===== src/rtl/player_motion_ctrl.sv =====
// Player movement sequencer: on each update tick, builds a clamped candidate position from the
// direction buttons, validates it with an external collision checker, wall-slides, then commits.
module player_motion_ctrl #(
    parameter int POS_W       = 10,
    parameter int STEP        = 1,
    parameter int CLK_HZ      = 50_000_000,
    parameter int UPDATE_HZ   = 100,
    parameter int X_MIN       = 0,
    parameter int X_MAX       = 620,
    parameter int Y_MIN       = 0,
    parameter int Y_MAX       = 460,
    parameter int X_INIT      = 310,
    parameter int Y_INIT      = 230,
    parameter int CHK_TIMEOUT = 1024
) (
    input  logic             clk,
    input  logic             rst,
    input  logic             enable,
    input  logic             btn_left,
    input  logic             btn_right,
    input  logic             btn_up,
    input  logic             btn_down,
    input  logic             flip_vert,
    output logic             chk_req,
    output logic [POS_W-1:0] chk_x,
    output logic [POS_W-1:0] chk_y,
    input  logic             chk_done,
    input  logic             chk_ok,
    output logic [POS_W-1:0] x_pos,
    output logic [POS_W-1:0] y_pos,
    output logic             moved,
    output logic             busy,
    output logic             chk_err
);

    localparam int PERIOD = CLK_HZ / UPDATE_HZ;
    localparam int CNT_W  = (PERIOD > 1) ? $clog2(PERIOD) : 1;
    localparam int TO_W   = (CHK_TIMEOUT > 1) ? $clog2(CHK_TIMEOUT) : 1;

    localparam logic [CNT_W-1:0] CNT_LAST = CNT_W'(PERIOD - 1);
    localparam logic [TO_W-1:0]  TO_LAST  = TO_W'(CHK_TIMEOUT - 1);
    localparam logic [POS_W:0]   STEP_W   = (POS_W + 1)'(STEP);
    localparam logic [POS_W:0]   X_LO     = (POS_W + 1)'(X_MIN);
    localparam logic [POS_W:0]   X_HI     = (POS_W + 1)'(X_MAX);
    localparam logic [POS_W:0]   Y_LO     = (POS_W + 1)'(Y_MIN);
    localparam logic [POS_W:0]   Y_HI     = (POS_W + 1)'(Y_MAX);
    localparam logic [POS_W-1:0] X_RST    = POS_W'(X_INIT);
    localparam logic [POS_W-1:0] Y_RST    = POS_W'(Y_INIT);

    typedef enum logic [3:0] {
        S_IDLE,
        S_SAMPLE,
        S_REQ_XY,
        S_WAIT_XY,
        S_REQ_X,
        S_WAIT_X,
        S_REQ_Y,
        S_WAIT_Y,
        S_REQ_1,
        S_WAIT_1,
        S_COMMIT
    } state_t;

    state_t state, state_n;

    logic [CNT_W-1:0] tick_cnt;
    logic [TO_W-1:0]  wait_cnt;
    logic             tick;
    logic             pending;
    logic             lat_left, lat_right, lat_up, lat_down;
    logic [POS_W-1:0] cand_x, cand_y;
    logic [POS_W-1:0] new_x, new_y;
    logic [POS_W-1:0] cx_c, cy_c;
    logic             move_x, move_y;
    logic             waiting, timed_out, resolve, accept;

    // One signed step widened by a bit, so a move below zero is caught as a borrow, not a wrap.
    function automatic logic [POS_W-1:0] step_clamp(
        input logic [POS_W-1:0] cur,
        input logic             dec,
        input logic             inc,
        input logic [POS_W:0]   lo,
        input logic [POS_W:0]   hi
    );
        logic [POS_W:0] sum;
        sum = {1'b0, cur};
        if (inc && !dec) begin
            sum = sum + STEP_W;
        end else if (dec && !inc) begin
            sum = sum - STEP_W;
            if (sum[POS_W]) sum = lo;
        end
        if (sum < lo)      sum = lo;
        else if (sum > hi) sum = hi;
        return sum[POS_W-1:0];
    endfunction

    assign tick      = enable && (tick_cnt == CNT_LAST);
    assign cx_c      = step_clamp(x_pos, lat_left, lat_right, X_LO, X_HI);
    assign cy_c      = step_clamp(y_pos, lat_up, lat_down, Y_LO, Y_HI);
    assign move_x    = (cx_c != x_pos);
    assign move_y    = (cy_c != y_pos);
    assign waiting   = (state == S_WAIT_XY) || (state == S_WAIT_X) ||
                       (state == S_WAIT_Y)  || (state == S_WAIT_1);
    assign timed_out = waiting && !chk_done && (wait_cnt == TO_LAST);
    assign resolve   = waiting && (chk_done || timed_out);
    assign accept    = waiting && chk_done && chk_ok;
    assign busy      = (state != S_IDLE);

    // enable only gates the tick source; a tick already pending is still served.
    always_ff @(posedge clk or posedge rst) begin
        if (rst)                  tick_cnt <= '0;
        else if (!enable || tick) tick_cnt <= '0;
        else                      tick_cnt <= tick_cnt + CNT_W'(1);
    end

    always_ff @(posedge clk or posedge rst) begin
        if (rst) state <= S_IDLE;
        else     state <= state_n;
    end

    // NOTE: state_n gets its default before the case, so no path leaves it unassigned (no latch).
    always_comb begin
        state_n = state;
        case (state)
            S_IDLE:    if (tick || pending) state_n = S_SAMPLE;
            S_SAMPLE: begin
                if (move_x && move_y)      state_n = S_REQ_XY;
                else if (move_x || move_y) state_n = S_REQ_1;
                else                       state_n = S_IDLE;
            end
            S_REQ_XY:  state_n = S_WAIT_XY;
            S_REQ_X:   state_n = S_WAIT_X;
            S_REQ_Y:   state_n = S_WAIT_Y;
            S_REQ_1:   state_n = S_WAIT_1;
            S_WAIT_XY: begin
                if (accept)       state_n = S_COMMIT;
                else if (resolve) state_n = S_REQ_X;
            end
            S_WAIT_X:  if (resolve) state_n = S_REQ_Y;
            S_WAIT_Y:  if (resolve) state_n = S_COMMIT;
            S_WAIT_1: begin
                if (accept)       state_n = S_COMMIT;
                else if (resolve) state_n = S_IDLE;
            end
            S_COMMIT:  state_n = S_IDLE;
            default:   state_n = S_IDLE;
        endcase
    end

    // NOTE: all state below uses non-blocking assignments so every register sees pre-edge values.
    always_ff @(posedge clk or posedge rst) begin
        if (rst) begin
            pending   <= 1'b0;
            lat_left  <= 1'b0;
            lat_right <= 1'b0;
            lat_up    <= 1'b0;
            lat_down  <= 1'b0;
            cand_x    <= X_RST;
            cand_y    <= Y_RST;
            new_x     <= X_RST;
            new_y     <= Y_RST;
            chk_req   <= 1'b0;
            chk_x     <= X_RST;
            chk_y     <= Y_RST;
            wait_cnt  <= '0;
            x_pos     <= X_RST;
            y_pos     <= Y_RST;
            moved     <= 1'b0;
            chk_err   <= 1'b0;
        end else begin
            moved <= 1'b0;

            if (tick && state != S_IDLE) pending <= 1'b1;
            else if (state == S_IDLE)    pending <= 1'b0;

            case (state)
                S_IDLE: begin
                    lat_left  <= btn_left;
                    lat_right <= btn_right;
                    lat_up    <= flip_vert ? btn_down : btn_up;
                    lat_down  <= flip_vert ? btn_up : btn_down;
                end
                S_SAMPLE: begin
                    cand_x <= cx_c;
                    cand_y <= cy_c;
                    new_x  <= x_pos;
                    new_y  <= y_pos;
                end
                S_REQ_XY, S_REQ_1: begin
                    chk_x    <= cand_x;
                    chk_y    <= cand_y;
                    chk_req  <= 1'b1;
                    wait_cnt <= '0;
                end
                S_REQ_X: begin
                    chk_x    <= cand_x;
                    chk_y    <= y_pos;
                    chk_req  <= 1'b1;
                    wait_cnt <= '0;
                end
                S_REQ_Y: begin
                    chk_x    <= new_x;
                    chk_y    <= cand_y;
                    chk_req  <= 1'b1;
                    wait_cnt <= '0;
                end
                S_COMMIT: begin
                    x_pos <= new_x;
                    y_pos <= new_y;
                    moved <= (new_x != x_pos) || (new_y != y_pos);
                end
                default: ;
            endcase

            // Non-moving axis already holds its current value, so WAIT_1 can accept both.
            if (waiting) begin
                if (resolve) begin
                    chk_req  <= 1'b0;
                    wait_cnt <= '0;
                end else begin
                    wait_cnt <= wait_cnt + TO_W'(1);
                end
                if (timed_out) chk_err <= 1'b1;
                if (accept) begin
                    if (state != S_WAIT_Y) new_x <= cand_x;
                    if (state != S_WAIT_X) new_y <= cand_y;
                end
            end
        end
    end

endmodule


===== config.mk =====
export PLATFORM = asap7
export DESIGN_NAME = player_motion_ctrl
export DESIGN_NICKNAME = d
export VERILOG_FILES = /design/src/rtl/player_motion_ctrl.sv
export SDC_FILE = /design/constraint.sdc
export NUM_CORES = 1
export LEC_CHECK = 0
export ABC_AREA = 1
export CORE_MARGIN = 1.2
export CORE_UTILIZATION = 30
export CORNER = WC
export CTS_CLUSTER_DIAMETER = 10
export DETAILED_ROUTE_END_ITERATION = 10
export DONT_BUFFER_PORTS = 1
export PLACE_DENSITY = 0.48
export SYNTH_ARGS = -nofsm -noshare
export SYNTH_HDL_FRONTEND = slang
export SYNTH_SLANG_ARGS = --single-unit

===== constraint.sdc =====
# times in ps, capacitances in fF
create_clock -name clk -period 1110 [get_ports clk]
set_clock_uncertainty 10 [all_clocks]
set_input_delay 166.5 -clock clk [delete_from_list [all_inputs] [get_ports clk]]
set_output_delay 166.5 -clock clk [all_outputs]
set_load 1 [all_outputs]

==> results.ini, run 1 <==
[outcome]
status = complete, no violations

[synth]
syn-instance-count = 975
syn_avg_cell_area_um2 = 0.127
ys_seq_elements = 120
syn-cell-area_um2 = 124
ys_warn_count = 1
ys_seq_area_share_pct = 36.7
synth.distinct_cells = 41

[placement]
place_hpwl_mm = 2.22
pre_cts_ws_ps = 200
portBuffers = 0
place_congestion = 0.580

[clock_tree]
numCtsBuffers = 17
cts_tree = built
path_clk_slew_ps = 21
cts_sinks = 120
cts-root-buf = BUFx4
clock_latency_ps = 127
htree_levels = 4
clk_path_buf_depth = 2
post_cts_resize_count = 0
holdBufCountCts = 0
cts_setup_buffers = 0

[timing]
tightest_slew_ps = 268
fin_crit_ps = 905
worst_slack_ps = 205
tns_ps = 0
setup_viol = 0
slew_headroom_pct = 16.3
fmax_mhz = 1100
finalCritPeriodShare_pct = 81.5
rsz0062_at_grt = no
slew_violations = 0
hold_viol_final = 0

[worst_setup_path]
path_max_fanout = 14
critPathKind = flop to flop
end_kind = flop
r2r-start = y_pos[1]$_DFFE_PP1P_
worstPathArrival_ps = 985
worstSetupStartpoint = y_pos[1]$_DFFE_PP1P_
required_ps = 1190
cp-start-kind = flop

[pwr]
p_total_mw = 0.659
powerDensity_nw_per_um2 = 4870
irDropWorstVdd_v = 0.00126
p_leak_nw = 1340

[finish]
finalNetCount = 1082
fin_util_pct = 33.4
areaGrowthSynthToFinish_pct = 9.27
diodes = 0
final_common_cell = INVx1
final_cell_mix = 164 x INVx1, 120 x DFFASRHQNx1, 120 x TIEHIx1
layout-drive-gt1-share_pct = 15.9

[run]
max_cap_violations = 0

[route]
drtPass1Iterations = 4
wl_mm = 2.94
vias = 8666
viasPerCell = 7.03
wl_per_cell_um = 2.38
drt-initial-drc-count = 144
drc = 0
postRouteAntennaNets = 0

[die]
die_h_um = 22.7
rows = 74
ios = 54
initial_core_util_pct = 30.6
dieArea_um2 = 516
dieWidth_um = 22.7
core_region_area_um2 = 405

[global_route]
grt_pass1_wl_mm = 4.45
grt_pass1_vias = 7706
grt_overflow_total = 0
grt_util_all_layers_pct = 6.98
grt_max_degree = 62

[worst_hold_path]
min_from = chk_done
hold_class = input pin to flop

[synth_stat cells]
library cell  instances  area (um^2)
BUFx4f                3        0.350
BUFx12f               2        0.525
NOR3x1               14         2.25
AND4x1                3        0.306
AO221x1              19         2.77
NOR3x2                1        0.292
TIEHIx1               1       0.0437
AO32x1               11         1.28
XOR2x2               37         5.93
INVx1               165         7.22
DFFASRHQNx1         120         45.5
NAND2x1              81         7.09
BUFx3                 6        0.525
AND2x2               27         2.36
INVx3                 5        0.365
OR5x1                 3        0.350
AND3x1               86         7.52
AND3x2                1        0.102
OR2x2                 1       0.0875
AND5x1                3        0.350
OAI21x1              34         3.97
AOI21x1              36         4.20
OAI22x1               1        0.146
BUFx5                 1        0.117
BUFx6f                1        0.146
AOI22x1               1        0.146
AOI211x1              2        0.350
OA21x2               24         2.45
AO21x1               92         8.05
NOR2x1               88         7.70
NOR2x2                8         1.17
BUFx2                38         2.77
OA211x2              10         1.17
OR3x1                 9        0.787
INVx2                 7        0.408
AND2x4                1        0.146
AOI221x1              1        0.204
AO22x1                3        0.394
OR4x1                 4        0.408
NAND2x2               8         1.17
NAND3x1              17         2.73
[area by class of cell]
class	instances	area (um^2)
inverter	177	8.03
multi-input combinational	626	65.9
clock inverter	3	0.233
sequential	120	45.5
tie	120	5.25
tap	148	4.32
timing repair buffer	10	0.773
fill	1977	269
clock buffer	29	5.34
[final timing paths]
path / slack (ps) / depth (start not counted) / endpoint
min in group asynchronous: 35 / 1 / chk_y[0]$_DFFE_PP0P_
max reg2reg: 205 / 18 / state[1]$_DFFE_PP0P_
min: 26 / 1 / chk_req$_DFF_PP0_
max: 205 / 18 / state[1]$_DFFE_PP0P_
max in group asynchronous: 796 / 2 / x_pos[2]$_DFFE_PP1P_
min reg2reg: 73 / 1 / chk_err$_DFFE_PP0P_
[cells by family (layout without fill, tap and decap cells)]
| logic type | count (synthesis) | count (layout) | share of synthesized area (%) |
|---|---|---|---|
| flip-flops | 120 | 120 | 36.7 |
| AND/OR/NAND/NOR | 355 | 355 | 28.1 |
| other | 1 | 120 | 0.0353 |
| XOR/XNOR | 37 | 37 | 4.79 |
| buffers and inverters | 228 | 219 | 10.0 |
| AO/OA/AOI/OAI | 234 | 234 | 20.3 |
[worst max-delay path, cell delays in order (launching register included)]
cell and delay [ps]:
DFFASRHQNx1 148, NAND2x2 56, NOR2x2 46, NAND2x2 37, NOR2x2 27, AOI21x1 39, NAND2x1 24, AND2x4 38
NAND2x1 23, NOR2x1 27, OAI21x1 129, NOR2x1 72, NAND2x1 44, NAND2x1 21, NAND2x1 27, NOR2x2 22
NAND2x2 26, NAND3x1 20, AOI22x1 27
[report_power, final]
| group | total [mW] | internal [mW] | switching [mW] | leakage, nW |
|---|---|---|---|---|
| clock network | 0.118 | 0.0773 | 0.0410 | 111 |
| logic | 0.408 | 0.162 | 0.245 | 998 |
| registers | 0.132 | 0.109 | 0.0229 | 234 |
[per-stage QoR]
step / std cells / hold WS, ps / instance area, um^2
2_1_floorplan: 1094 / 67.8 / 129
3_3_place_gp: 1201 / 72.5 / 130
4_1_cts: 1233 / 21.0 / 135
6_report: 1233 / 26.3 / 135
5_1_grt: 1233 / 16.8 / 135
3_5_place_dp: 1201 / 72.9 / 130
[metal layers]
metal | GRT usage (%) | vias to the layer above | share of wire [%] | routed length, um
M7 | 0 | - | 0 | 0
M6 | 0 | 0 | 0 | 0
M5 | 1.93 | 0 | 3.1 | 92
M4 | 2.61 | 62 | 8.4 | 247
M3 | 13.6 | 411 | 47 | 1390
M2 | 16.1 | 4940 | 41 | 1210
M1 | - | 3253 | - | -
[sequential cells by signal, summed over array words and instances, names as in the netlist, 10 cells and up]
signal and cells:
chk_x 10, new_y 10, wait_cnt 10, cand_x 10, tick_cnt 19, x_pos 10
y_pos 10, new_x 10, chk_y 10
Power figures use the tool's default switching activity.
==> inputs of run 2 (changes only) <==
Clock period 1110 ps to 850 ps, I/O delays scaled along.
==> run 2 against run 1 <==
Net effect: via count is 0.52% higher; combinational power is 32% higher; critical path depth is 2 higher; core utilization is 0.44 points higher; design area is 1.3% higher; wire length is 0.92% lower; worst setup slack worse by 140 ps; worst hold slack worse by 14 ps; sequential power is 24% higher; sequential share of layout area is 0.43 points lower; critical path type unchanged; fmax is 15% higher; largest power group unchanged.
==> results.ini, run 2 (synthesis results as in run 1) <==
[placement]
pre_cts_ws_ps = 63.5
place_hpwl_mm = 2.26
dp_cells = 1228
place_congestion = 0.589
portBuffers = 0

[finish]
finalNetCount = 1112
areaGrowthSynthToFinish_pct = 10.7
stdcell_count = 1263
layout-drive-gt1-share_pct = 18.2
final_cell_mix = 164 x INVx1, 120 x DFFASRHQNx1, 120 x TIEHIx1
diodes = 0
final_common_cell = INVx1
largest_reg_flops = 19
top_register = tick_cnt

[timing]
rsz0062_at_grt = no
tns_ps = 0
tightest_slew_ps = 249
slew_violations = 0
finalCritPeriodShare_pct = 92.8
fmax_mhz = 1270
setup_viol = 0
hold_viol_final = 0
fin_crit_ps = 789
slew_headroom_pct = 22.2
worst_slack_ps = 61.0

[global_route]
grt_max_degree = 75
grt-busiest-layer = M2
grt_pass1_vias = 7715
use_m4_pct = 1.94
grt_util_m3_pct = 13.2
use_m2_pct = 16.9
grt_overflow_total = 0
grt_util_all_layers_pct = 6.95
grt_pass1_wl_mm = 4.44

[route]
drc = 0
drtPass1Iterations = 4
viasPerCell = 6.90
postRouteAntennaNets = 0
drt-initial-drc-count = 148
wl_mm = 2.91
vias = 8711
wl_per_cell_um = 2.31

[clock_tree]
htree_levels = 4
post_cts_resize_count = 0
cts_tree = built
path_clk_slew_ps = 22
cts_sinks = 120
cts_setup_buffers = 0
cts-root-buf = BUFx4
holdBufCountCts = 2
clock_latency_ps = 127
clk_path_buf_depth = 2
numCtsBuffers = 17

[worst_setup_path]
end_kind = flop
required_ps = 932
reg2reg_setup_slack_ps = 61
path_max_fanout = 5
critPathKind = flop to flop
cp-start-kind = flop
worstPathArrival_ps = 871

[die]
core_region_area_um2 = 405
ios = 54
dieArea_um2 = 516
rows = 74
die_h_um = 22.7
dieWidth_um = 22.7
initial_core_util_pct = 30.6

[pwr]
powerDensity_nw_per_um2 = 6160
irDropWorstVdd_v = 0.00152
p_leak_nw = 1380

[run]
max_cap_violations = 0

[outcome]
status = complete, no violations

[worst_hold_path]
hold_class = input pin to flop

run 2: cell count changes in the layout (fill, tap and decap cells not counted), sizes merged:
cell  previous run  this run
BUF             39        62
INV            180       187
run 2: through the flow:
step	power (mW)	hold slack (ps)	util, %	instance area [um^2]
detailed placement	0.707	72.0	32.6	132
finish	0.844	12.2	33.9	137
CTS	0.852	0.412	33.9	137
floorplan	0.644	67.8	-	129
global route	0.886	3.60	33.9	137
global placement	0.708	72.2	32.6	132
run 2: worst paths after layout:
check	from	cells after the start	end
hold / removal	flip_vert	2	lat_up$_DFFE_PP0P_
min in group asynchronous	rst	2	tick_cnt[0]$_DFF_PP0_
max in group asynchronous	rst	3	new_x[8]$_DFFE_PP1P_
hold reg to reg	chk_err$_DFFE_PP0P_	1	chk_err$_DFFE_PP0P_
setup reg to reg	x_pos[3]$_DFFE_PP0P_	20	state[3]$_DFFE_PP0P_
setup / recovery	x_pos[3]$_DFFE_PP0P_	20	state[3]$_DFFE_PP0P_
run 2: critical path, cell delays in order, from the launching register on:
cell,delay [ps]
DFFASRHQNx1,139
NAND2x2,52
NOR2x2,34
NAND2x2,30
NOR2x1,28
AOI21x1,44
NAND2x1,24
NAND2x1,32
INVx1,37
OAI21x1,21
NAND2x1,18
AOI21x1,40
BUFx2,54
OAI21x1,19
NAND2x1,25
NAND2x1,20
NOR3x1,38
NAND2x2,25
AOI21x1,22
NAND2x1,20
AOI21x1,18
run 2: power breakdown:
part | internal (mW) | total, mW | switching (mW)
clock network | 0.0864 | 0.143 | 0.0562
registers | 0.143 | 0.164 | 0.0217
logic | 0.214 | 0.537 | 0.322
total | 0.443 | 0.844 | 0.400
run 2: final cells by class:
cell class                 count  area (um^2)
multi-input combinational    626         65.9
clock inverter                10        0.773
tap                          148         4.32
fill                        1990          268
tie                          120         5.25
clock buffer                  22         4.33
timing repair buffer          40         2.97
sequential                   120         45.5
inverter                     177         8.06
run 2: layer usage:
| layer | wire (um) | part of all wire (%) | up-vias |
|---|---|---|---|
| M1 | - | - | 3313 |
| M4 | 198 | 6.8 | 60 |
| M5 | 91 | 3.1 | 0 |
| M2 | 1250 | 43 | 4987 |
| M3 | 1370 | 47 | 351 |
| M7 | 0 | 0 | - |
| M6 | 0 | 0 | 0 |
==> inputs of run 3 (changes only) <==
--- a/config.mk
+++ b/config.mk
@@ -8,2 +8,3 @@
 export ABC_AREA = 1
+export CAP_MARGIN = 25
 export CORE_MARGIN = 1.2
@@ -14,2 +15,3 @@
 export DONT_BUFFER_PORTS = 1
+export GPL_TIMING_DRIVEN = 0
 export PLACE_DENSITY = 0.48
==> constraint.sdc (replaced) <==
# times in ps, capacitances in fF
create_clock -name clk -period 850 [get_ports clk]
set_clock_uncertainty 10 [all_clocks]
set_input_delay 42.5 -clock clk [delete_from_list [all_inputs] [get_ports clk]]
set_output_delay 42.5 -clock clk [all_outputs]
set_load 1 [all_outputs]
==> run 3 against run 2 <==
Net effect: worst setup slack got worse by 22 ps; core utilization grew 1.3 points; fmax is 2.7% lower; design area increased by 3.9%; register-to-register slack got worse by 22 ps; wire length is 0.86% lower; die area did not move; combinational power increased by 4%; critical path depth shrank 3; sequential power barely moved.
==> results.ini, run 3 (synthesis results as in run 1) <==
[placement]
place_congestion = 0.547
place_hpwl_mm = 2.28
portBuffers = 0
dpl_cell_area_um2 = 134

[timing]
setup_viol = 0
fin_crit_ps = 811
tns_ps = 0
slew_headroom_pct = 34.2
slew_violations = 0
finalCritPeriodShare_pct = 95.4
rsz0062_at_grt = no
tightest_slew_ps = 211
hold_viol_final = 0
fmax_mhz = 1230

[route]
wl_mm = 2.89
drtPass1Iterations = 4
wl_per_cell_um = 2.21
drt-initial-drc-count = 173
viasPerCell = 6.80
drc = 0
vias = 8899
postRouteAntennaNets = 0

[worst_setup_path]
end_kind = flop
crit_path_cell_trace = INVx2 -> AND3x1 -> NAND2x1 -> AND2x2 -> NOR2x1 -> AOI21x1 -> NAND2x1 -> NOR2x1 -> OAI21x1 -> NOR2x1 -> NAND2x1 -> NAND2x1 -> NAND2x1 -> NOR2x2 -> NAND2x2 -> NAND3x1 -> AOI22x1
cp-start-kind = flop
required_ps = 929
worstPathArrival_ps = 890
path_max_fanout = 10
crit_top_cell = NAND2x1
critPathKind = flop to flop
r2r_end = state[1]$_DFFE_PP0P_
r2r-start = y_pos[2]$_DFFE_PP1P_
cpPeakStageDelay_ps = 119
slowest_stage = DFFASRHQNx1
reg2reg_setup_slack_ps = 39
worstRegToRegCells = 17

[pwr]
irDropWorstVdd_v = 0.00178
p_total_mw = 0.874
p_leak_nw = 1500
powerDensity_nw_per_um2 = 6130

[run]
max_cap_violations = 0

[finish]
areaGrowthSynthToFinish_pct = 15.0
final_cell_mix = 164 x INVx1, 120 x DFFASRHQNx1, 120 x TIEHIx1
final_area_um2 = 142
largest_reg_flops = 19
finalNetCount = 1159
fillers = 2023
final_common_cell = INVx1
layout-drive-gt1-share_pct = 21.4
top_register = tick_cnt
diodes = 0

[global_route]
grt_pass1_wl_mm = 4.42
use_m2_pct = 16.0
grt_pass1_vias = 7976
grt-busiest-layer = M2
grt_util_m3_pct = 14.2
grt_max_degree = 42
use_m4_pct = 1.78
grt_overflow_total = 0
grt_util_all_layers_pct = 6.91

[worst_hold_path]
hold_path_end = chk_req$_DFF_PP0_
holdPathStages = 5
hold_class = input pin to flop
min_from = chk_done

[clock_tree]
numCtsBuffers = 17
cts-root-buf = BUFx4
clk_path_buf_depth = 2
cts_tree = built
path_clk_slew_ps = 23
cts_sinks = 120
htree_levels = 4
clock_latency_ps = 126

[die]
core_region_area_um2 = 405
dieWidth_um = 22.7
rows = 74
dieArea_um2 = 516
ios = 54
die_h_um = 22.7
initial_core_util_pct = 30.6

[outcome]
status = complete, no violations

## run 3: worst max-delay path by stage
| stage | startpoint | to | slack [ps] | cells after the start |
|---|---|---|---|---|
| 6_report | y_pos[2]$_DFFE_PP1P_ | state[1]$_DFFE_PP0P_ | 39 | 17 |
| 5_1_grt | y_pos[2]$_DFFE_PP1P_ | state[3]$_DFFE_PP0P_ | 7 | 18 |
| 4_1_cts | x_pos[1]$_DFFE_PP1P_ | state[3]$_DFFE_PP0P_ | 31 | 19 |
| 3_5_place_dp | x_pos[1]$_DFFE_PP1P_ | state[3]$_DFFE_PP0P_ | 36 | 19 |
| 3_3_place_gp | x_pos[1]$_DFFE_PP1P_ | state[3]$_DFFE_PP0P_ | 36 | 19 |
| 2_1_floorplan | x_pos[0]$_DFFE_PP0P_ | state[3]$_DFFE_PP0P_ | 119 | 19 |
## run 3: where the power goes
group | switching [mW] | internal (mW) | total [mW]
clock network | 0.0534 | 0.102 | 0.155
logic | 0.326 | 0.229 | 0.556
registers | 0.0183 | 0.144 | 0.162
## run 3: layout make-up
class / instances / area [um^2] / area share (%)
Multi-Input combinational cell: 626 / 65.9 / 46.2
Sequential cell: 120 / 45.5 / 31.9
Inverter: 177 / 8.06 / 5.66
Clock buffer: 28 / 5.34 / 3.75
Tie cell: 120 / 5.25 / 3.69
Buffer: 51 / 4.43 / 3.11
Tap cell: 148 / 4.32 / 3.03
Timing Repair Buffer: 36 / 3.44 / 2.42
Clock inverter: 3 / 0.248 / 0.174
## run 3: repair_timing
item                                    4_1_cts  5_1_grt
hold buffers                                 29        2
endpoints found under the setup margin        0        1
hold endpoints to repair                    102       14
setup buffers                                 0        3
## run 3: routing by layer
metal,wire length (um),vias up
M1,-,3406
M2,1220,5128
M3,1440,301
M4,158,64
M5,69,0
M6,0,0
M7,0,-
## run 3: through the flow
step	setup WS, ps	utilization (%)	cells	hold slack [ps]
2_1_floorplan	119	-	1094	31.7
3_3_place_gp	35.7	33.0	1242	34.8
3_5_place_dp	36.3	33.2	1244	33.1
4_1_cts	31.2	35.1	1304	0.238
5_1_grt	6.64	35.2	1309	1.36
6_report	38.8	35.2	1309	8.67
## run 3: critical path: cells and delay by family, from the launching register on
family / cells / cell delay [ps]
DFF: 1 / 119
AOI/OAI and AO/OA: 3 / 128
and+or+nand+nor: 13 / 449
buffers and inverters: 1 / 62
